<file path="src/rtl/ct_pt_addsub_stream_if.sv">
// ct_pt_addsub_stream_if: beat stream in/out bundle
// master drives beats in and accepts results; slave is the engine
interface ct_pt_addsub_stream_if #(
  parameter int LANES = 4,
  parameter int W     = 16,
  parameter int IW    = 1
);
  logic                    in_valid;
  logic                    in_ready;
  logic                    in_mode;
  logic [LANES-1:0][W-1:0] in_a;
  logic [LANES-1:0][W-1:0] in_b;
  logic [LANES-1:0][W-1:0] in_gamma;
  logic                    out_valid;
  logic                    out_ready;
  logic [LANES-1:0][W-1:0] out_a;
  logic [LANES-1:0][W-1:0] out_b;
  logic [IW-1:0]           out_idx;
  logic                    out_last;
  logic [LANES-1:0]        out_err;

  modport master (
    output in_valid, in_mode, in_a, in_b, in_gamma,
    output out_ready,
    input  in_ready,
    input  out_valid, out_a, out_b, out_idx,
    input  out_last, out_err
  );

  modport slave (
    input  in_valid, in_mode, in_a, in_b, in_gamma,
    input  out_ready,
    output in_ready,
    output out_valid, out_a, out_b, out_idx,
    output out_last, out_err
  );
endinterface

</file>
<file path="src/rtl/ct_pt_addsub_stream.sv">
// ct_pt_addsub_stream: two-stage B' = B +/- delta*gamma mod Q
// over LANES-wide beats, A passed through, valid/ready stalls
module ct_pt_addsub_stream #(
  parameter int N      = 8,
  parameter int W      = 16,
  parameter int LANES  = 4,
  parameter int QP     = 65521,
  parameter int DELTAP = 256,
  parameter int TP     = QP / DELTAP
) (
  input logic clk,
  input logic rst_n,
  ct_pt_addsub_stream_if.slave io
);
  localparam int BEATS = N / LANES;
  localparam int IW = (BEATS > 1) ? $clog2(BEATS) : 1;

  localparam logic [W:0]   QX = (W+1)'(QP);
  localparam logic [W-1:0] QW = W'(QP);
  localparam logic [W-1:0] DW = W'(DELTAP);
  localparam logic [W-1:0] TW = W'(TP);
  localparam logic [IW-1:0] LAST_IDX = IW'(BEATS - 1);

  typedef logic [LANES-1:0][W-1:0] vec_t;

  typedef struct packed {
    vec_t             a;
    vec_t             b;
    vec_t             p;
    logic [LANES-1:0] err;
    logic             mode;
    logic [IW-1:0]    idx;
    logic             last;
  } s1_t;

  logic          s1_valid;
  logic          s1_en;
  logic          s2_en;
  logic          acc;
  logic          first;
  logic          eff_mode;
  logic          frame_mode;
  logic [IW-1:0] cnt;
  s1_t           s1_d;
  s1_t           s1_q;
  vec_t          res_b;

  assign s2_en       = !io.out_valid || io.out_ready;
  assign s1_en       = !s1_valid || s2_en;
  assign io.in_ready = s1_en;
  assign acc         = io.in_valid && s1_en;
  assign first       = (cnt == '0);
  assign eff_mode    = first ? io.in_mode : frame_mode;

  // out-of-range gamma contributes zero, so B rides through untouched
  always_comb begin
    s1_d      = '0;
    s1_d.a    = io.in_a;
    s1_d.b    = io.in_b;
    s1_d.mode = eff_mode;
    s1_d.idx  = cnt;
    s1_d.last = (cnt == LAST_IDX);
    for (int l = 0; l < LANES; l++) begin
      s1_d.err[l] = (io.in_gamma[l] >= TW);
      s1_d.p[l]   = s1_d.err[l] ? '0 : DW * io.in_gamma[l];
    end
  end

  for (genvar l = 0; l < LANES; l++) begin : g_lane
    logic [W:0]   sum;
    logic [W-1:0] add_r;
    logic [W-1:0] sub_r;

    assign sum   = {1'b0, s1_q.b[l]} + {1'b0, s1_q.p[l]};
    assign add_r = (sum >= QX) ? W'(sum - QX) : sum[W-1:0];
    // wrap in W bits is harmless: the true result is below Q
    assign sub_r = (s1_q.b[l] >= s1_q.p[l])
                 ? s1_q.b[l] - s1_q.p[l]
                 : s1_q.b[l] + QW - s1_q.p[l];
    assign res_b[l] = s1_q.err[l] ? s1_q.b[l]
                    : (s1_q.mode ? sub_r : add_r);
  end

  always_ff @(posedge clk or negedge rst_n) begin
    if (!rst_n) begin
      s1_valid   <= 1'b0;
      s1_q       <= '0;
      cnt        <= '0;
      frame_mode <= 1'b0;
    end else begin
      if (s1_en) s1_valid <= io.in_valid;
      if (acc) begin
        s1_q <= s1_d;
        cnt  <= (cnt == LAST_IDX) ? '0 : cnt + IW'(1);
        if (first) frame_mode <= io.in_mode;
      end
    end
  end

  always_ff @(posedge clk or negedge rst_n) begin
    if (!rst_n) begin
      io.out_valid <= 1'b0;
      io.out_a     <= '0;
      io.out_b     <= '0;
      io.out_idx   <= '0;
      io.out_last  <= 1'b0;
      io.out_err   <= '0;
    end else if (s2_en) begin
      io.out_valid <= s1_valid;
      if (s1_valid) begin
        io.out_a    <= s1_q.a;
        io.out_b    <= res_b;
        io.out_idx  <= s1_q.idx;
        io.out_last <= s1_q.last;
        io.out_err  <= s1_q.err;
      end
    end
  end
endmodule

</file>
<file path="src/flat_wrapper.sv">
// flat-port wrapper written by rule: the top's interface ports become plain ports
module ct_pt_addsub_stream_flat 
#(
  parameter int N      = 8,
  parameter int W      = 16,
  parameter int LANES  = 4,
  parameter int QP     = 65521,
  parameter int DELTAP = 256,
  parameter int TP     = QP / DELTAP
)
  (clk, rst_n, io_in_valid, io_in_mode, io_in_a, io_in_b, io_in_gamma, io_out_ready, io_in_ready, io_out_valid, io_out_a, io_out_b, io_out_idx, io_out_last, io_out_err);
  ct_pt_addsub_stream_if #(.LANES(LANES), .W(W)) io_i ();
  input logic clk;
  input logic rst_n;
  input wire logic [$bits(io_i.in_valid)-1:0] io_in_valid;
  input wire logic [$bits(io_i.in_mode)-1:0] io_in_mode;
  input wire logic [$bits(io_i.in_a)-1:0] io_in_a;
  input wire logic [$bits(io_i.in_b)-1:0] io_in_b;
  input wire logic [$bits(io_i.in_gamma)-1:0] io_in_gamma;
  input wire logic [$bits(io_i.out_ready)-1:0] io_out_ready;
  output wire logic [$bits(io_i.in_ready)-1:0] io_in_ready;
  output wire logic [$bits(io_i.out_valid)-1:0] io_out_valid;
  output wire logic [$bits(io_i.out_a)-1:0] io_out_a;
  output wire logic [$bits(io_i.out_b)-1:0] io_out_b;
  output wire logic [$bits(io_i.out_idx)-1:0] io_out_idx;
  output wire logic [$bits(io_i.out_last)-1:0] io_out_last;
  output wire logic [$bits(io_i.out_err)-1:0] io_out_err;
  assign io_i.in_valid = io_in_valid;
  assign io_i.in_mode = io_in_mode;
  assign io_i.in_a = io_in_a;
  assign io_i.in_b = io_in_b;
  assign io_i.in_gamma = io_in_gamma;
  assign io_i.out_ready = io_out_ready;
  assign io_in_ready = io_i.in_ready;
  assign io_out_valid = io_i.out_valid;
  assign io_out_a = io_i.out_a;
  assign io_out_b = io_i.out_b;
  assign io_out_idx = io_i.out_idx;
  assign io_out_last = io_i.out_last;
  assign io_out_err = io_i.out_err;
  ct_pt_addsub_stream #(.N(N), .W(W), .LANES(LANES), .QP(QP), .DELTAP(DELTAP), .TP(TP)) u_core (.clk(clk), .rst_n(rst_n), .io(io_i));
endmodule
</file>
<file path="config.mk">
export PLATFORM = ihp-sg13g2
export DESIGN_NAME = ct_pt_addsub_stream_flat
export DESIGN_NICKNAME = d
export VERILOG_FILES = /design/src/rtl/ct_pt_addsub_stream_if.sv /design/src/rtl/ct_pt_addsub_stream.sv /design/src/flat_wrapper.sv
export SDC_FILE = /design/constraint.sdc
export NUM_CORES = 1
export LEC_CHECK = 0
export BUFFER_PORTS_ARGS = -buffer_cell sg13g2_buf_2
export CAP_MARGIN = 20
export CELL_PAD_IN_SITES_DETAIL_PLACEMENT = 2
export CELL_PAD_IN_SITES_GLOBAL_PLACEMENT = 2
export CORE_UTILIZATION = 38
export CTS_CLUSTER_SIZE = 7
export DETAILED_ROUTE_END_ITERATION = 16
export GPL_ROUTABILITY_DRIVEN = 0
export HOLD_SLACK_MARGIN = 0.02
export PLACE_DENSITY = 0.92
export SLEW_MARGIN = 20
export SYNTH_ARGS = -nofsm -noshare
export SYNTH_HDL_FRONTEND = slang
export SYNTH_SLANG_ARGS = --single-unit
</file>
<file path="constraint.sdc">
create_clock -name clk -period 2.7 [get_ports clk]
set_input_delay 0.135 -clock clk [delete_from_list [all_inputs] [get_ports clk]]
set_output_delay 0.135 -clock clk [all_outputs]
set_load 0.05 [all_outputs]
</file>
<file path="ihp-sg13g2_excerpts/config.mk">
# Some lines of ihp-sg13g2/config.mk
# The design's config.mk overrides what is set with ?=.
export DONT_USE_CELLS += \
sg13g2_lgcp_1 \
sg13g2_sighold \
sg13g2_slgcp_1 \
sg13g2_dfrbp_2
export CORE_MARGIN ?= 17.5
export PLACE_DENSITY ?= 0.65
export MIN_ROUTING_LAYER    ?= Metal2
export MAX_ROUTING_LAYER    ?= Metal5
</file>
<file path="ihp-sg13g2_excerpts/tech.lef">
# Some lines of ihp-sg13g2/lef/sg13g2_tech.lef
LAYER Metal1
  TYPE ROUTING ;
  DIRECTION HORIZONTAL ;
  PITCH 0.42 ;
  WIDTH 0.16 ;
END Metal1
LAYER Metal2
  TYPE ROUTING ;
  DIRECTION VERTICAL ;
  PITCH 0.48 ;
  WIDTH 0.20 ;
END Metal2
LAYER Metal3
  TYPE ROUTING ;
  DIRECTION HORIZONTAL ;
  PITCH 0.42 ;
  WIDTH 0.20 ;
END Metal3
LAYER Metal4
  TYPE ROUTING ;
  DIRECTION VERTICAL ;
  PITCH 0.48 ;
  WIDTH 0.20 ;
END Metal4
LAYER Metal5
  TYPE ROUTING ;
  DIRECTION HORIZONTAL ;
  PITCH 0.42 ;
  WIDTH 0.20 ;
END Metal5
# Some lines of ihp-sg13g2/lef/sg13g2_stdcell.lef
SITE CoreSite
  CLASS CORE ;
  SIZE 0.48 BY 3.78 ;
END CoreSite
</file>
<file path="ihp-sg13g2_excerpts/setRC.tcl">
# Some lines of ihp-sg13g2/setRC.tcl
# kohm/um and pF/um, for estimates until the routed wires are extracted.
set_layer_rc -layer Metal2 -resistance 2.53519E-03 -capacitance 1.69121E-04
set_layer_rc -layer Metal3 -resistance 1.54329E-03 -capacitance 1.82832E-04
set_layer_rc -layer Metal4 -resistance 6.31424E-04 -capacitance 1.66454E-04
set_layer_rc -layer Metal5 -resistance 6.84051E-04 -capacitance 8.57431E-05
set_wire_rc -signal -resistance 2.07259E-03 -capacitance 1.73072E-04
set_wire_rc -clock -resistance 2.48603E-03 -capacitance 1.44812E-04
</file>
<file path="ihp-sg13g2_excerpts/cells.lib">
/* Excerpt of the cell library that the flow read, with its values unchanged. Cells: for some kinds
   of gate, the type with the most total area after synthesis of the first run. Some cells of the
   worst setup path after synthesis of the first run are included. Some of that path's arcs have
   their delay table, with only the index points near the path's slews and loads. Where several
   tables fit an arc's edges, the slowest sets its delay; tables that set no delay on this path are
   left out. The other tables are samples, cut to their first index points. Everything else is left
   out. */
/* ihp-sg13g2/lib/sg13g2_stdcell_typ_1p20V_25C.lib */
library (sg13g2_stdcell_typ_1p20V_25C) {
  delay_model : table_lookup;
  capacitive_load_unit (1,pf);
  leakage_power_unit : "1pW";
  time_unit : "1ns";
  voltage_unit : "1V";
  input_threshold_pct_fall : 50;
  input_threshold_pct_rise : 50;
  nom_temperature : 25;
  nom_voltage : 1.2;
  output_threshold_pct_fall : 50;
  output_threshold_pct_rise : 50;
  slew_lower_threshold_pct_fall : 20;
  slew_lower_threshold_pct_rise : 20;
  slew_upper_threshold_pct_fall : 80;
  slew_upper_threshold_pct_rise : 80;
  operating_conditions (sg13g2_stdcell_typ_1p20V_25C) {
    process : 1;
    temperature : 25;
    voltage : 1.2;
  }
  power_lut_template (POWER_7x7ds1) {
    variable_1 : input_transition_time;
    variable_2 : total_output_net_capacitance;
  }
  lu_table_template (TIMING_DELAY_7x7ds1) {
    variable_1 : input_net_transition;
    variable_2 : total_output_net_capacitance;
  }
  power_lut_template (passive_POWER_7x1ds1) {
    variable_1 : input_transition_time;
  }
  cell (sg13g2_a21o_2) {
    area : 14.5152;
    pin (X) {
      direction : "output";
      function : "((A1*A2)+B1)";
      max_capacitance : 0.6;
      timing () {
        related_pin : "A1";
        timing_sense : positive_unate;
        timing_type : combinational;
        when : "!B1";
        cell_rise (TIMING_DELAY_7x7ds1) {
          index_1 ("0.0186, 0.0966");
          index_2 ("0.001, 0.0468");
          values ( \
            "0.086373, 0.163742", \
            "0.124011, 0.201969" \
          );
        }
      }
    }
    pin (A1) {
      direction : "input";
      capacitance : 0.00289873;
    }
    pin (A2) {
      direction : "input";
      capacitance : 0.00289238;
    }
    pin (B1) {
      direction : "input";
      capacitance : 0.00274853;
    }
  }
  cell (sg13g2_and4_1) {
    area : 14.5152;
    pin (X) {
      direction : "output";
      function : "(A*B*C*D)";
      max_capacitance : 0.3;
      timing () {
        related_pin : "D";
        timing_sense : positive_unate;
        timing_type : combinational;
        cell_rise (TIMING_DELAY_7x7ds1) {
          index_1 ("0.0186, 0.0966, 0.174");
          index_2 ("0.001, 0.0234");
          values ( \
            "0.139669, 0.222515", \
            "0.167619, 0.250848", \
            "0.188147, 0.272422" \
          );
        }
      }
    }
    pin (A) {
      direction : "input";
      capacitance : 0.00236977;
    }
    pin (B) {
      direction : "input";
      capacitance : 0.00249579;
    }
    pin (C) {
      direction : "input";
      capacitance : 0.00249119;
    }
    pin (D) {
      direction : "input";
      capacitance : 0.00249915;
    }
  }
  cell (sg13g2_buf_16) {
    area : 45.36;
    pin (X) {
      direction : "output";
      function : "A";
      max_capacitance : 4.8;
      timing () {
        related_pin : "A";
        timing_sense : positive_unate;
        timing_type : combinational;
        cell_rise (TIMING_DELAY_7x7ds1) {
          index_1 ("0.0186, 0.0966");
          index_2 ("0.001, 0.3744");
          values ( \
            "0.0559696, 0.129942", \
            "0.09361, 0.168776" \
          );
        }
      }
    }
    pin (A) {
      direction : "input";
      capacitance : 0.0170499;
    }
  }
  cell (sg13g2_dfrbpq_1) {
    area : 48.9888;
    cell_leakage_power : 510.516;
    pin (Q) {
      direction : "output";
      function : "IQ";
      max_capacitance : 0.3;
    }
    pin (CLK) {
      direction : "input";
      capacitance : 0.00276968;
      internal_power () {
        rise_power (passive_POWER_7x1ds1) {
          index_1 ("0.0186, 0.0966, 0.174");
          values ( \
            "0.0110468, 0.0106605, 0.0106869" \
          );
        }
      }
    }
    pin (D) {
      direction : "input";
      capacitance : 0.00141962;
    }
    pin (RESET_B) {
      direction : "input";
      capacitance : 0.00508666;
    }
    ff (IQ,IQN) {
      clear : "RESET_B'";
      clocked_on : "CLK";
      next_state : "D";
    }
  }
  cell (sg13g2_mux2_1) {
    area : 18.144;
    cell_leakage_power : 246.339;
    pin (X) {
      direction : "output";
      function : "(!S*A0)+(S*A1)";
      max_capacitance : 0.3;
      timing () {
        related_pin : "S";
        timing_sense : negative_unate;
        timing_type : combinational;
        when : "(A0 * !A1)";
        cell_fall (TIMING_DELAY_7x7ds1) {
          index_1 ("0.0186, 0.0966");
          index_2 ("0.001, 0.0234");
          values ( \
            "0.138607, 0.204684", \
            "0.171992, 0.237997" \
          );
        }
      }
      internal_power () {
        related_pin : "S";
        rise_power (POWER_7x7ds1) {
          index_1 ("0.0186, 0.0966");
          index_2 ("0.001, 0.0234");
          values ( \
            "0.00907677, 0.00945737", \
            "0.00898543, 0.00934673" \
          );
        }
      }
    }
    pin (A0) {
      direction : "input";
      capacitance : 0.00278055;
    }
    pin (A1) {
      direction : "input";
      capacitance : 0.00288461;
    }
    pin (S) {
      direction : "input";
      capacitance : 0.00505031;
    }
  }
  cell (sg13g2_nand3b_1) {
    area : 12.7008;
    pin (Y) {
      direction : "output";
      function : "!(!A_N*B*C)";
      max_capacitance : 0.3;
      timing () {
        related_pin : "A_N";
        timing_sense : positive_unate;
        timing_type : combinational;
        cell_fall (TIMING_DELAY_7x7ds1) {
          index_1 ("0.0186, 0.0966");
          index_2 ("0.001, 0.0234");
          values ( \
            "0.0761481, 0.214057", \
            "0.107709, 0.245637" \
          );
        }
      }
    }
    pin (A_N) {
      direction : "input";
      capacitance : 0.00222256;
    }
    pin (B) {
      direction : "input";
      capacitance : 0.00297309;
    }
    pin (C) {
      direction : "input";
      capacitance : 0.00298984;
    }
  }
  cell (sg13g2_o21ai_1) {
    area : 9.072;
    cell_leakage_power : 126.64;
    pin (Y) {
      direction : "output";
      function : "!((A1+A2)*B1)";
      max_capacitance : 0.3;
    }
    pin (A1) {
      direction : "input";
      capacitance : 0.00337155;
    }
    pin (A2) {
      direction : "input";
      capacitance : 0.0033406;
    }
    pin (B1) {
      direction : "input";
      capacitance : 0.00320963;
    }
  }
}
</file>
The excerpt's cells in the synthesized netlist of the first run

Cells by type:

| cell             | count | area (um^2) |
|---|---|---|
| dfrbpq_1         | 302   | 14,794.6 |
| mux2_1           | 232   | 4,209.4 |
| o21ai_1          | 173   | 1,569.5 |
| nand3b_1         | 21    | 266.7 |
| and4_1           | 11    | 159.7 |
| buf_16           | 2     | 90.7 |
| a21o_2           | 2     | 29.0 |
| other types (32) | 1,470 | 14,010.5 |
| total            | 2,213 | 35,130.1 |

Slew, load and delay along the worst setup path after synthesis of the first run

OpenSTA, ideal clock, no wires.

Path type: register -> register
Clock arrival at the launching flip-flop: 0.0000 ns

Arc by arc:

| cell     | timing arc | edge in and out | slew at the input (ns) | load (pF) | arc delay (ns) | arrival at the output (ns) |
|---|---|---|---|---|---|---|
| dfrbpq_1 | CLK to Q   | rise to rise    | 0.0000                 | 0.0173    | 0.1948         | 0.1948 |
| buf_16   | A to X     | rise to rise    | 0.0798                 | 0.0261    | 0.0906         | 0.2854 |
| nand3_1  | C to Y     | rise to fall    | 0.0234                 | 0.0061    | 0.0895         | 0.3749 |
| a221oi_1 | B2 to Y    | fall to rise    | 0.0756                 | 0.0027    | 0.1434         | 0.5183 |
| buf_2    | A to X     | rise to rise    | 0.1055                 | 0.0144    | 0.1172         | 0.6354 |
| a21o_2   | A1 to X    | rise to rise    | 0.0441                 | 0.0087    | 0.1117         | 0.7471 |
| buf_8    | A to X     | rise to rise    | 0.0366                 | 0.0210    | 0.0725         | 0.8196 |
| mux2_1   | S to X     | rise to fall    | 0.0248                 | 0.0031    | 0.1475         | 0.9671 |
| o21ai_1  | B1 to Y    | fall to rise    | 0.0365                 | 0.0039    | 0.0422         | 1.0093 |
| buf_4    | A to X     | rise to rise    | 0.0779                 | 0.0123    | 0.1119         | 1.1212 |
| a221oi_1 | B2 to Y    | rise to fall    | 0.0322                 | 0.0051    | 0.0726         | 1.1938 |
| a21o_2   | A2 to X    | fall to fall    | 0.0802                 | 0.0084    | 0.1635         | 1.3574 |
| buf_8    | A to X     | fall to fall    | 0.0391                 | 0.0268    | 0.0819         | 1.4393 |
| a21oi_2  | A1 to Y    | fall to rise    | 0.0263                 | 0.0273    | 0.1235         | 1.5628 |
| and4_1   | D to X     | rise to rise    | 0.1409                 | 0.0065    | 0.2001         | 1.7629 |
| nor3_1   | B to Y     | rise to fall    | 0.0540                 | 0.0022    | 0.0432         | 1.8061 |
| nand3b_1 | A_N to Y   | fall to fall    | 0.0270                 | 0.0014    | 0.0822         | 1.8882 |

Data arrival time: 1.8882 ns
Data required time: 2.5731 ns
Setup slack: 0.6848 ns

==> qor.yml, run 1 <==
synth:
  synth_ff_type: "dfrbpq_1"
  yosys_warnings: 1
  yosysSeqAreaShare_pct: 42.1
  yosysTopAreaCell: "dfrbpq_1"
  synth_cells: 2213
  yosysMostFrequentCell: "dfrbpq_1"
  syn_area_sq_um: 35100
  synth_common_cells: "dfrbpq_1 (302), mux2_1 (232), nand2_1 (191)"
  synth_top_area_share_pct: 42.1
  synth_seq_cells: 302
  syn_nets: 2410
  yosysUniqueCellTypes: 39
  synth_area_leaders: "dfrbpq_1 (42%), mux2_1 (12%), o21ai_1 (4.5%)"
  syn_area_per_cell_sq_um: 15.9
timing:
  layout_min_cycle_time_ns: 2.61
  whs_ns: 0.0542
  period_share_pct: 96.6
  slew_viol_final: 0
  skew_ns: 0.0125
  drv_fanout: 0
  tightestPinTransition_ns: 0.453
  setup_ws_ns: 0.0913
  slew_headroom_pct: 81.9
  setup_violations: 0
  max_freq_mhz: 383
  hold_viol: 0
worst_setup_path:
  rr_startpoint: "u_core.s1_q[16]$_DFFE_PN0P_"
  reg2regPathDepth: 12
  rr_endpoint: "u_core.io.out_b[9]$_DFFE_PN0P_"
  rrSetupSlack_ns: 0.09
  cp_data_required_time_ns: 2.84
  setup.worst_path.end_class: "register"
  startpoint_type: "register"
  cp_data_arrival_time_ns: 2.75
  path_max_fanout: 8
  worstSetupPathType: "reg -> reg"
clock_tree:
  tritoncts: "built"
  htreeDepth: 3
  cts_root_buf: "buf_16"
  cts.sinks: 302
  cts.path.max_buffers: 3
  clk_latency_ns: 0.29
  numCtsBuffers: 53
  cts_resized: 0
  clk_pin_slew_ns: 0.03
routing:
  wl_per_cell_microns: 42.9
  wl_metal3_microns: 42200
  wl_metal2_microns: 67300
  route.detailed.drc: 0
  drt-vias-per-instance: 7.24
  drt-pass1-iter-count: 5
  ant_nets: 0
  route.vias.total: 19600
  routed_wl_microns: 116000
  first_iter_violations: 1574
  route.metal4.wl_microns: 6810
placed_design:
  dp_hpwl_microns: 79000
  portBuffers: 332
  pre_cts_ws_ns: 0.165
  place_area_sq_um: 37200
layout:
  fin_area_sq_um: 42100
  area_delta_synth_final_pct: 19.7
  nets: 2905
  n_antenna_cell: 0
  fillerInstances: 5804
  drive_above_1_share_pct: 16.3
global_route:
  grt_pass1_vias: 19800
  grt_use_metal2_pct: 35.9
  grt_max_degree: 9
  grtUsagemetal4_pct: 0.875
  grt-ovfl-total: 0
  grtUsageTotal_pct: 12.7
  gr-max-usage-layer: "Metal2"
  metal3_usage_pct: 16.2
  grt_antenna_before_repair: 1
  grt_pass1_wl_microns: 169000
die:
  start_util_pct: 38.3
  die_h_microns: 339
  die-area_sq_um: 115000
  io_pins: 333
  core_area_sq_um: 91700
  nWellTaps: 0
  die_w_microns: 339
  rows: 80
power_and_ir_drop:
  power_density_nw_per_um2: 372
  p_leak_nw: 3360
  ir_drop_v: 0.00678
hold_path:
  hold_path_end: "u_core.s1_q[34]$_DFFE_PN0P_"
  hold_start: "io_in_gamma[19]"
  min_path_cells: 3
  hold_path.class: "in -> reg"
job:
  cap_violations: 0
outcome:
  status: "finished clean"
==> power by group <==
part	switching (W)	internal (W)	total, W
Clock	0.00164	0.00312	0.00476
Sequential	0.000487	0.00697	0.00746
Combinational	0.00224	0.00119	0.00343
Total	0.00436	0.0113	0.0157
==> final cells by class <==
class | instances | area (sq um) | share of cell area, %
Multi-Input combinational cell | 1544 | 17100 | 40.6
Sequential cell | 302 | 14800 | 35.2
Timing Repair Buffer | 710 | 7020 | 16.7
Clock buffer | 58 | 2630 | 6.25
Inverter | 97 | 535 | 1.27
Clock inverter | 1 | 5.44 | 0.0129
==> metal layers <==
metal / share of wire (%) / up-vias
Metal5: 0.056 / -
Metal4: 5.9 / 9
Metal3: 36 / 765
Metal2: 58 / 9914
Metal1: - / 8940
==> worst max-delay path, cell delays in order (launching register included) <==
cell and delay, ns:
dfrbpq_1 0.28, a22oi_1 0.19, o21ai_1 0.37, a21oi_1 0.15, nand3b_1 0.17, nor4_2 0.16
nand3b_1 0.21, nand4_1 0.10, buf_4 0.13, nand4_1 0.22, a22oi_1 0.15, mux2_1 0.19
nand3b_1 0.13
==> how the worst max path moves through the flow <==
stage / start / to / slack, ns / cells past startpoint
floorplan: u_core.s1_q[127]$_DFFE_PN0P_ / u_core.io.out_b[55]$_DFFE_PN0P_ / 0.68 / 16
global placement: u_core.s1_q[16]$_DFFE_PN0P_ / u_core.io.out_b[8]$_DFFE_PN0P_ / 0.28 / 11
detailed placement: u_core.s1_q[16]$_DFFE_PN0P_ / u_core.io.out_b[8]$_DFFE_PN0P_ / 0.16 / 11
CTS: u_core.s1_q[16]$_DFFE_PN0P_ / u_core.io.out_b[8]$_DFFE_PN0P_ / 0.04 / 11
global route: u_core.s1_q[32]$_DFFE_PN0P_ / u_core.io.out_b[22]$_DFFE_PN0P_ / -0.01 / 12
finish: u_core.s1_q[16]$_DFFE_PN0P_ / u_core.io.out_b[9]$_DFFE_PN0P_ / 0.09 / 12
==> state kept, by name (all words and copies together) (netlist names) <==
register             count
u_core.io.out_last       1
u_core.io.out_a         64
u_core.io.out_b         64
u_core.s1_valid          1
u_core.s1_q            165
u_core.frame_mode        1
u_core.cnt               1
u_core.io.out_err        4
u_core.io.out_valid      1
==> through the flow <==
| step | power (W) | utilization (%) | setup TNS [ns] | cells |
|---|---|---|---|---|
| floorplan | 0.00947 | - | 0 | 2213 |
| global placement | 0.0105 | 40.5 | 0 | 2511 |
| detailed placement | 0.0106 | 40.5 | 0 | 2511 |
| CTS | 0.0155 | 45.6 | 0 | 2695 |
| global route | 0.0161 | 45.9 | -0.0132 | 2712 |
| finish | 0.0157 | 45.9 | 0 | 2712 |
==> cells in the final DEF (no fill, tap or decap), drive strengths merged, types with 21 or more instances in the layout <==
cell,instances
a21o,30
a21oi,119
a221oi,44
a22oi,57
and2,37
buf,636
dfrbpq,302
dlygate4sd3,132
inv,98
mux2,232
nand2,192
nand2b,49
nand3,87
nand3b,21
nand4,52
nor2,133
nor2b,33
nor3,84
nor4,42
o21ai,173
or2,24
or3,21
xnor2,50
==> what timing repair did <==
item	CTS	global route
setup buffers	0	10
setup endpoints to repair	0	14
hold buffers	125	7
hold endpoints to repair	125	7
==> kinds of logic after synthesis <==
logic type / after synthesis / share of synthesized area (%)
flops: 302 / 42.1
compound gates: 423 / 12.4
simple gates: 822 / 21.5
xor+xnor: 67 / 2.77
buf+inv: 367 / 9.29
mux: 232 / 12.0
Power figures use the tool's default switching activity.
==> inputs of run 2 (changes only) <==
--- a/config.mk
+++ b/config.mk
@@ -14,7 +14,8 @@
 export DETAILED_ROUTE_END_ITERATION = 16
 export GPL_ROUTABILITY_DRIVEN = 0
 export HOLD_SLACK_MARGIN = 0.02
-export PLACE_DENSITY = 0.92
+export MAX_ROUTING_LAYER = Metal4
+export PLACE_DENSITY_LB_ADDON = 0.1
 export SLEW_MARGIN = 20
 export SYNTH_ARGS = -nofsm -noshare
 export SYNTH_HDL_FRONTEND = slang
==> run 2 against run 1 <==
Total power shrank 1.4%. Core utilization grew 0.40 points. Hold slack gained 0.025 ns. Highest routed layer is now Metal4. Cell area grew 0.88%. Via count shrank 8.7%. Largest cell class unchanged. Register-to-register slack gained 0.20 ns. Combinational power shrank 3%. Setup slack gained 0.20 ns. Flip-flop and latch count is the same.
==> qor.yml, run 2 (synthesis results as in run 1) <==
clock_tree:
  cts_root_buf: "buf_16"
  numCtsBuffers: 53  # unchanged
  tritoncts: "built"
  clk_pin_slew_ns: 0.03  # about the same
  cts.sinks: 302  # unchanged
  cts_setup_buffers: 0  # unchanged
  hold_buffers: 155  # +24%
  cts.path.max_buffers: 3  # unchanged
  clk_latency_ns: 0.29  # about the same
  htreeDepth: 3  # unchanged
  cts_resized: 0  # unchanged
die:
  core_area_sq_um: 91700  # unchanged
  die_h_microns: 339  # unchanged
  die_w_microns: 339  # unchanged
  die-area_sq_um: 115000  # unchanged
  nWellTaps: 0  # unchanged
  rows: 80  # unchanged
  io_pins: 333  # unchanged
  start_util_pct: 38.3  # unchanged
routing:
  drt-vias-per-instance: 6.56  # -9.3%
  route.vias.total: 17900  # -8.7%
  route.detailed.drc: 0  # unchanged
  routed_wl_microns: 100000  # -14%
  wl_per_cell_microns: 36.7  # -14%
  first_iter_violations: 987  # -37%
  drt-pass1-iter-count: 5  # unchanged
  wl_metal3_microns: 40700  # -3.5%
  ant_nets: 0  # unchanged
  wl_metal2_microns: 57900  # -14%
  route.metal4.wl_microns: 1720  # -75%
placed_design:
  dp_hpwl_microns: 75000  # -5.0%
  pre_cts_ws_ns: 0.297  # +0.132 ns
  portBuffers: 332  # unchanged
timing:
  skew_ns: 0.00906  # -0.00343 ns
  layout_min_cycle_time_ns: 2.41  # -0.199 ns
  max_freq_mhz: 415  # +8.3%
  period_share_pct: 89.2  # -7.4 points
  drv_fanout: 0  # unchanged
  tns_ns: 0  # unchanged
  slew_headroom_pct: 82.7  # +0.72 points
  rsz0062_at_grt: "no"
  tightestPinTransition_ns: 0.435  # -0.0182 ns
  setup_violations: 0  # unchanged
  whs_ns: 0.0793  # +0.0251 ns
  hold_viol: 0  # unchanged
  setup_ws_ns: 0.290  # +0.199 ns
  slew_viol_final: 0  # unchanged
layout:
  fin_util_pct: 46.3  # +0.40 points
  n_antenna_cell: 0  # unchanged
  nets: 2923  # +0.62%
  regMostFlops: "u_core.s1_q"
  final_common_cell: "buf_2"
  mostFrequentLayoutCells: "buf_2 (340), dfrbpq_1 (302), mux2_1 (232)"
  drive_above_1_share_pct: 16.0  # -0.33 points
  reg_top3: "u_core.s1_q (165), u_core.io.out_a (64), u_core.io.out_b (64)"
  area_delta_synth_final_pct: 20.8
  largest_register_ffs: 165  # unchanged
  fillerInstances: 5810  # +0.10%
power_and_ir_drop:
  pwr-share-seq_pct: 48.1  # +0.4 points
  p_leak_nw: 3330  # -0.89%
  p_total_w: 0.0154  # -1.4%
  power_density_nw_per_um2: 364  # -2.3%
  ir_drop_v: 0.0157  # +130%
  swShare_pct: 26.7  # -1.2 points
  pwr-share-comb_pct: 21.5  # -0.4 points
  clockPowerShare_pct: 30.5  # about the same
  p_switching_w: 0.00412  # -5.6%
  p_int_w: 0.0113  # +0.17%
worst_setup_path:
  cp_data_required_time_ns: 2.86  # +0.02 ns
  crit_slowest_cell: "dfrbpq_1"
  rr_endpoint: "u_core.io.out_b[55]$_DFFE_PN0P_"
  startpoint_type: "register"
  reg2regPathDepth: 12  # unchanged
  cp_data_arrival_time_ns: 2.57  # -0.18 ns
  rr_startpoint: "u_core.s1_q[129]$_DFFE_PN0P_"
  setup.worst_path.end_class: "register"
  worstSetupPathType: "reg -> reg"
  rrSetupSlack_ns: 0.29  # +0.20 ns
  path_cells: "buf_1, nor2_1, a221oi_1, a21oi_2, xnor2_1, o21ai_1, a221oi_1, nand2b_1, a21oi_2, and4_1, nor3_1, nand3b_1"
  path_max_fanout: 8  # unchanged
  max_stage_delay_ns: 0.26  # -0.11 ns
hold_path:
  min_path_cells: 2  # -1
  hold_start: "io_in_a[3]"
  hold_path_end: "u_core.s1_q[138]$_DFFE_PN0P_"
  hold_path.class: "in -> reg"
global_route:
  grtUsageTotal_pct: 15.3  # +2.6 points
  grt_max_degree: 9  # unchanged
  grt_pass1_wl_microns: 151000  # -10%
  grt-ovfl-total: 0  # unchanged
  grt_antenna_before_repair: 0  # -1
  grt_pass1_vias: 19900  # +0.34%
outcome:
  status: "finished clean"
job:
  cap_violations: 0  # unchanged
==> run 2: worst max-delay path by stage <==
stage / to / slack [ns] / cells after the start / from
5_1_grt: u_core.io.out_b[22]$_DFFE_PN0P_ / 0.003 / 11 / u_core.s1_q[95]$_DFFE_PN0P_
4_1_cts: u_core.io.out_b[23]$_DFFE_PN0P_ / 0.25 / 11 / u_core.s1_q[95]$_DFFE_PN0P_
6_report: u_core.io.out_b[55]$_DFFE_PN0P_ / 0.29 / 12 / u_core.s1_q[129]$_DFFE_PN0P_
2_1_floorplan: u_core.io.out_b[55]$_DFFE_PN0P_ / 0.68 / 16 / u_core.s1_q[127]$_DFFE_PN0P_
3_3_place_gp: u_core.io.out_b[55]$_DFFE_PN0P_ / 0.41 / 12 / u_core.s1_q[129]$_DFFE_PN0P_
3_5_place_dp: u_core.io.out_b[23]$_DFFE_PN0P_ / 0.30 / 11 / u_core.s1_q[95]$_DFFE_PN0P_
==> run 2: worst max-delay path: cells and delay by family (launching register included) <==
kind                      cells  cell delay (ns)
AOI/OAI and AO/OA             5             0.98
xor gates and xnor gates      1             0.14
buffers and inverters         1             0.19
DFF                           1             0.26
and+or+nand+nor               5             0.72
==> run 2: area by class of cell <==
class | instances | area (sq um) | share of cell area (%)
repair buffers | 728 | 7390 | 17.4
clock buffers | 58 | 2630 | 6.20
inverters | 97 | 535 | 1.26
multi-input cells | 1544 | 17100 | 40.2
clock inverters | 1 | 5.44 | 0.0128
flip-flops and latches | 302 | 14800 | 34.9
==> run 2: metal layers <==
layer	GRT usage [%]	share of wire, %	up-vias
Metal1	-	-	8972
Metal2	29.3	58	8704
Metal3	16.2	41	238
Metal4	0.220	1.7	0
Metal5	-	0	-
==> run 2: power groups by stage <==
stage | combinational, W | sequential [W] | clock (W)
floorplan | 0.00147 | 0.00800 | 0
global placement | 0.00308 | 0.00743 | 0
detailed placement | 0.00314 | 0.00745 | 0
CTS | 0.00330 | 0.00742 | 0.00469
global route | 0.00357 | 0.00750 | 0.00491
finish | 0.00331 | 0.00742 | 0.00470
==> run 2: through the flow <==
stage               area, sq um  std cells
global placement          37200       2511
CTS                       42300       2725
global route              42400       2730
finish                    42400       2730
detailed placement        37200       2511
floorplan                 35100       2213
==> inputs of run 3 (changes only) <==
--- a/config.mk
+++ b/config.mk
@@ -5,7 +5,7 @@
 export SDC_FILE = /design/constraint.sdc
 export NUM_CORES = 1
 export LEC_CHECK = 0
-export BUFFER_PORTS_ARGS = -buffer_cell sg13g2_buf_2
+export BUFFER_PORTS_ARGS = -buffer_cell sg13g2_buf_4
 export CAP_MARGIN = 20
 export CELL_PAD_IN_SITES_DETAIL_PLACEMENT = 2
 export CELL_PAD_IN_SITES_GLOBAL_PLACEMENT = 2
==> run 3 against run 2 <==
Global-route usage up 0.32 points. First-iteration DRC count down 4.6%. Sequential power about the same. Core utilization up 2.1 points. Non-clock buffer count up 16. Cell count up 0.59%.
==> qor.yml, run 3 (synthesis results as in run 1) <==
timing:
  max_freq_mhz: 408  # -1.8%
  slew_viol_final: 0  # unchanged
  setup_violations: 0  # unchanged
  drv_fanout: 0  # unchanged
  period_share_pct: 90.9  # +1.6 points
  rsz0062_at_grt: "no"
  skew_ns: 0.0113  # +0.00219 ns
  hold_viol: 0  # unchanged
  tns_ns: 0  # unchanged
  tightestPinTransition_ns: 0.480  # +0.0456 ns
  whs_ns: 0.0737  # -0.00559 ns
  layout_min_cycle_time_ns: 2.45  # +0.0443 ns
  slew_headroom_pct: 80.8  # -1.8 points
layout:
  post_layout_nonfiller_instances: 2746  # +0.59%
  nets: 2939  # +0.55%
  fin_area_sq_um: 44400  # +4.6%
  regMostFlops: "u_core.s1_q"
  n_antenna_cell: 0  # unchanged
  area_delta_synth_final_pct: 26.3
  reg_top3: "u_core.s1_q (165), u_core.io.out_a (64), u_core.io.out_b (64)"
  drive_above_1_share_pct: 16.1  # +0.16 points
  largest_register_ffs: 165  # unchanged
  mostFrequentLayoutCells: "buf_4 (336), dfrbpq_1 (302), buf_1 (233)"
  fillerInstances: 5704  # -1.8%
  final_common_cell: "buf_4"
placed_design:
  dp_hpwl_microns: 76100  # +1.5%
  portBuffers: 332  # unchanged
  place_area_sq_um: 39100  # +5.1%
  place_inst: 2525  # +0.56%
routing:
  drt-vias-per-instance: 6.56  # about the same
  route.detailed.drc: 0  # unchanged
  wl_per_cell_microns: 37.2  # +1.2%
  routed_wl_microns: 102000  # +1.8%
  ant_nets: 0  # unchanged
  route.vias.total: 18000  # +0.61%
  drt-pass1-iter-count: 5  # unchanged
  first_iter_violations: 942  # -4.6%
global_route:
  grt_pass1_vias: 20000  # +0.54%
  grt_pass1_wl_microns: 155000  # +2.3%
  grt_antenna_before_repair: 0  # unchanged
  grtUsageTotal_pct: 15.6  # +0.32 points
  grt-ovfl-total: 0  # unchanged
  grt_max_degree: 9  # unchanged
job:
  cap_violations: 0  # unchanged
clock_tree:
  clk_pin_slew_ns: 0.03  # about the same
  tritoncts: "built"
  htreeDepth: 3  # unchanged
  clk_latency_ns: 0.29  # about the same
  numCtsBuffers: 53  # unchanged
  cts_resized: 0  # unchanged
  cts_root_buf: "buf_16"
  cts.sinks: 302  # unchanged
  cts.path.max_buffers: 3  # unchanged
worst_setup_path:
  cp_data_required_time_ns: 2.86  # about the same
  startpoint_type: "register"
  reg2regPathDepth: 11  # -1
  worstSetupPathType: "reg -> reg"
  cp_data_arrival_time_ns: 2.61  # +0.04 ns
  rr_endpoint: "u_core.io.out_b[6]$_DFFE_PN0P_"
  rrSetupSlack_ns: 0.25  # -0.04 ns
  rr_startpoint: "u_core.s1_q[16]$_DFFE_PN0P_"
  crit_start: "u_core.s1_q[16]$_DFFE_PN0P_"
  path_max_fanout: 8  # unchanged
  setup.worst_path.end_class: "register"
die:
  die_h_microns: 339  # unchanged
  nWellTaps: 0  # unchanged
  core_area_sq_um: 91700  # unchanged
  rows: 80  # unchanged
  die_w_microns: 339  # unchanged
  io_pins: 333  # unchanged
  die-area_sq_um: 115000  # unchanged
  start_util_pct: 38.3  # unchanged
hold_path:
  min_path_cells: 2  # unchanged
  hold_path_end: "u_core.s1_q[127]$_DFFE_PN0P_"
  hold_path.class: "in -> reg"
  hold_start: "io_in_b[56]"
outcome:
  status: "finished clean"
power_and_ir_drop:
  p_leak_nw: 3250  # -2.3%
  power_density_nw_per_um2: 354  # -2.6%
  ir_drop_v: 0.00965  # -39%
run 3: cell type report:
type	count	area [sq um]	area share, %
flip-flops and latches	302	14800	33.3
clock buffers	58	2630	5.93
clock inverters	1	5.44	0.0123
inverters	97	535	1.21
multi-input cells	1544	17100	38.5
repair buffers	744	9340	21.0
run 3: worst max-delay path, stage by stage, from the launching register on:
cell,delay [ns]
dfrbpq_1,0.24
a22oi_1,0.12
o21ai_1,0.31
a21oi_1,0.14
nand3b_1,0.16
nor4_2,0.17
nand3b_1,0.18
nand4_1,0.22
nand4_1,0.34
o21ai_1,0.19
mux2_1,0.20
nand3_1,0.05
run 3: power breakdown:
| part | internal (W) | total [W] | switching, W |
|---|---|---|---|
| sequential | 0.00698 | 0.00744 | 0.000464 |
| combinational | 0.00149 | 0.00360 | 0.00211 |
| clock | 0.00312 | 0.00468 | 0.00156 |
run 3: routing by layer:
metal	track usage [%]	vias to the layer above	share of wire [%]	wire length, microns
Metal5	-	-	0	0
Metal4	0.337	0	2.2	2210
Metal3	16.3	246	40	41100
Metal2	30.1	8767	58	58700
Metal1	-	9011	-	-
run 3: stage by stage:
step | setup WS [ns] | power [W] | util [%]
after floorplan | 0.685 | 0.00947 | -
after global placement | 0.358 | 0.0108 | 42.6
after detailed placement | 0.251 | 0.0109 | 42.6
after CTS | 0.246 | 0.0157 | 48.3
after global routing | 0.000321 | 0.0163 | 48.4
final | 0.246 | 0.0157 | 48.4
run 3: how the worst max path moves through the flow:
stage	to	slack, ns	depth (start not counted)
6_report	u_core.io.out_b[6]$_DFFE_PN0P_	0.25	11
5_1_grt	u_core.io.out_b[6]$_DFFE_PN0P_	0.0003	11
4_1_cts	u_core.io.out_b[55]$_DFFE_PN0P_	0.25	12
3_5_place_dp	u_core.io.out_b[55]$_DFFE_PN0P_	0.25	12
3_3_place_gp	u_core.io.out_b[20]$_DFFE_PN0P_	0.36	12
2_1_floorplan	u_core.io.out_b[55]$_DFFE_PN0P_	0.68	16
run 3: repair_timing:
item | 4_1_cts | 5_1_grt
setup buffers | 0 | 1
hold buffers | 159 | 2
hold endpoints to repair | 159 | 2
setup endpoints to repair | 0 | 1
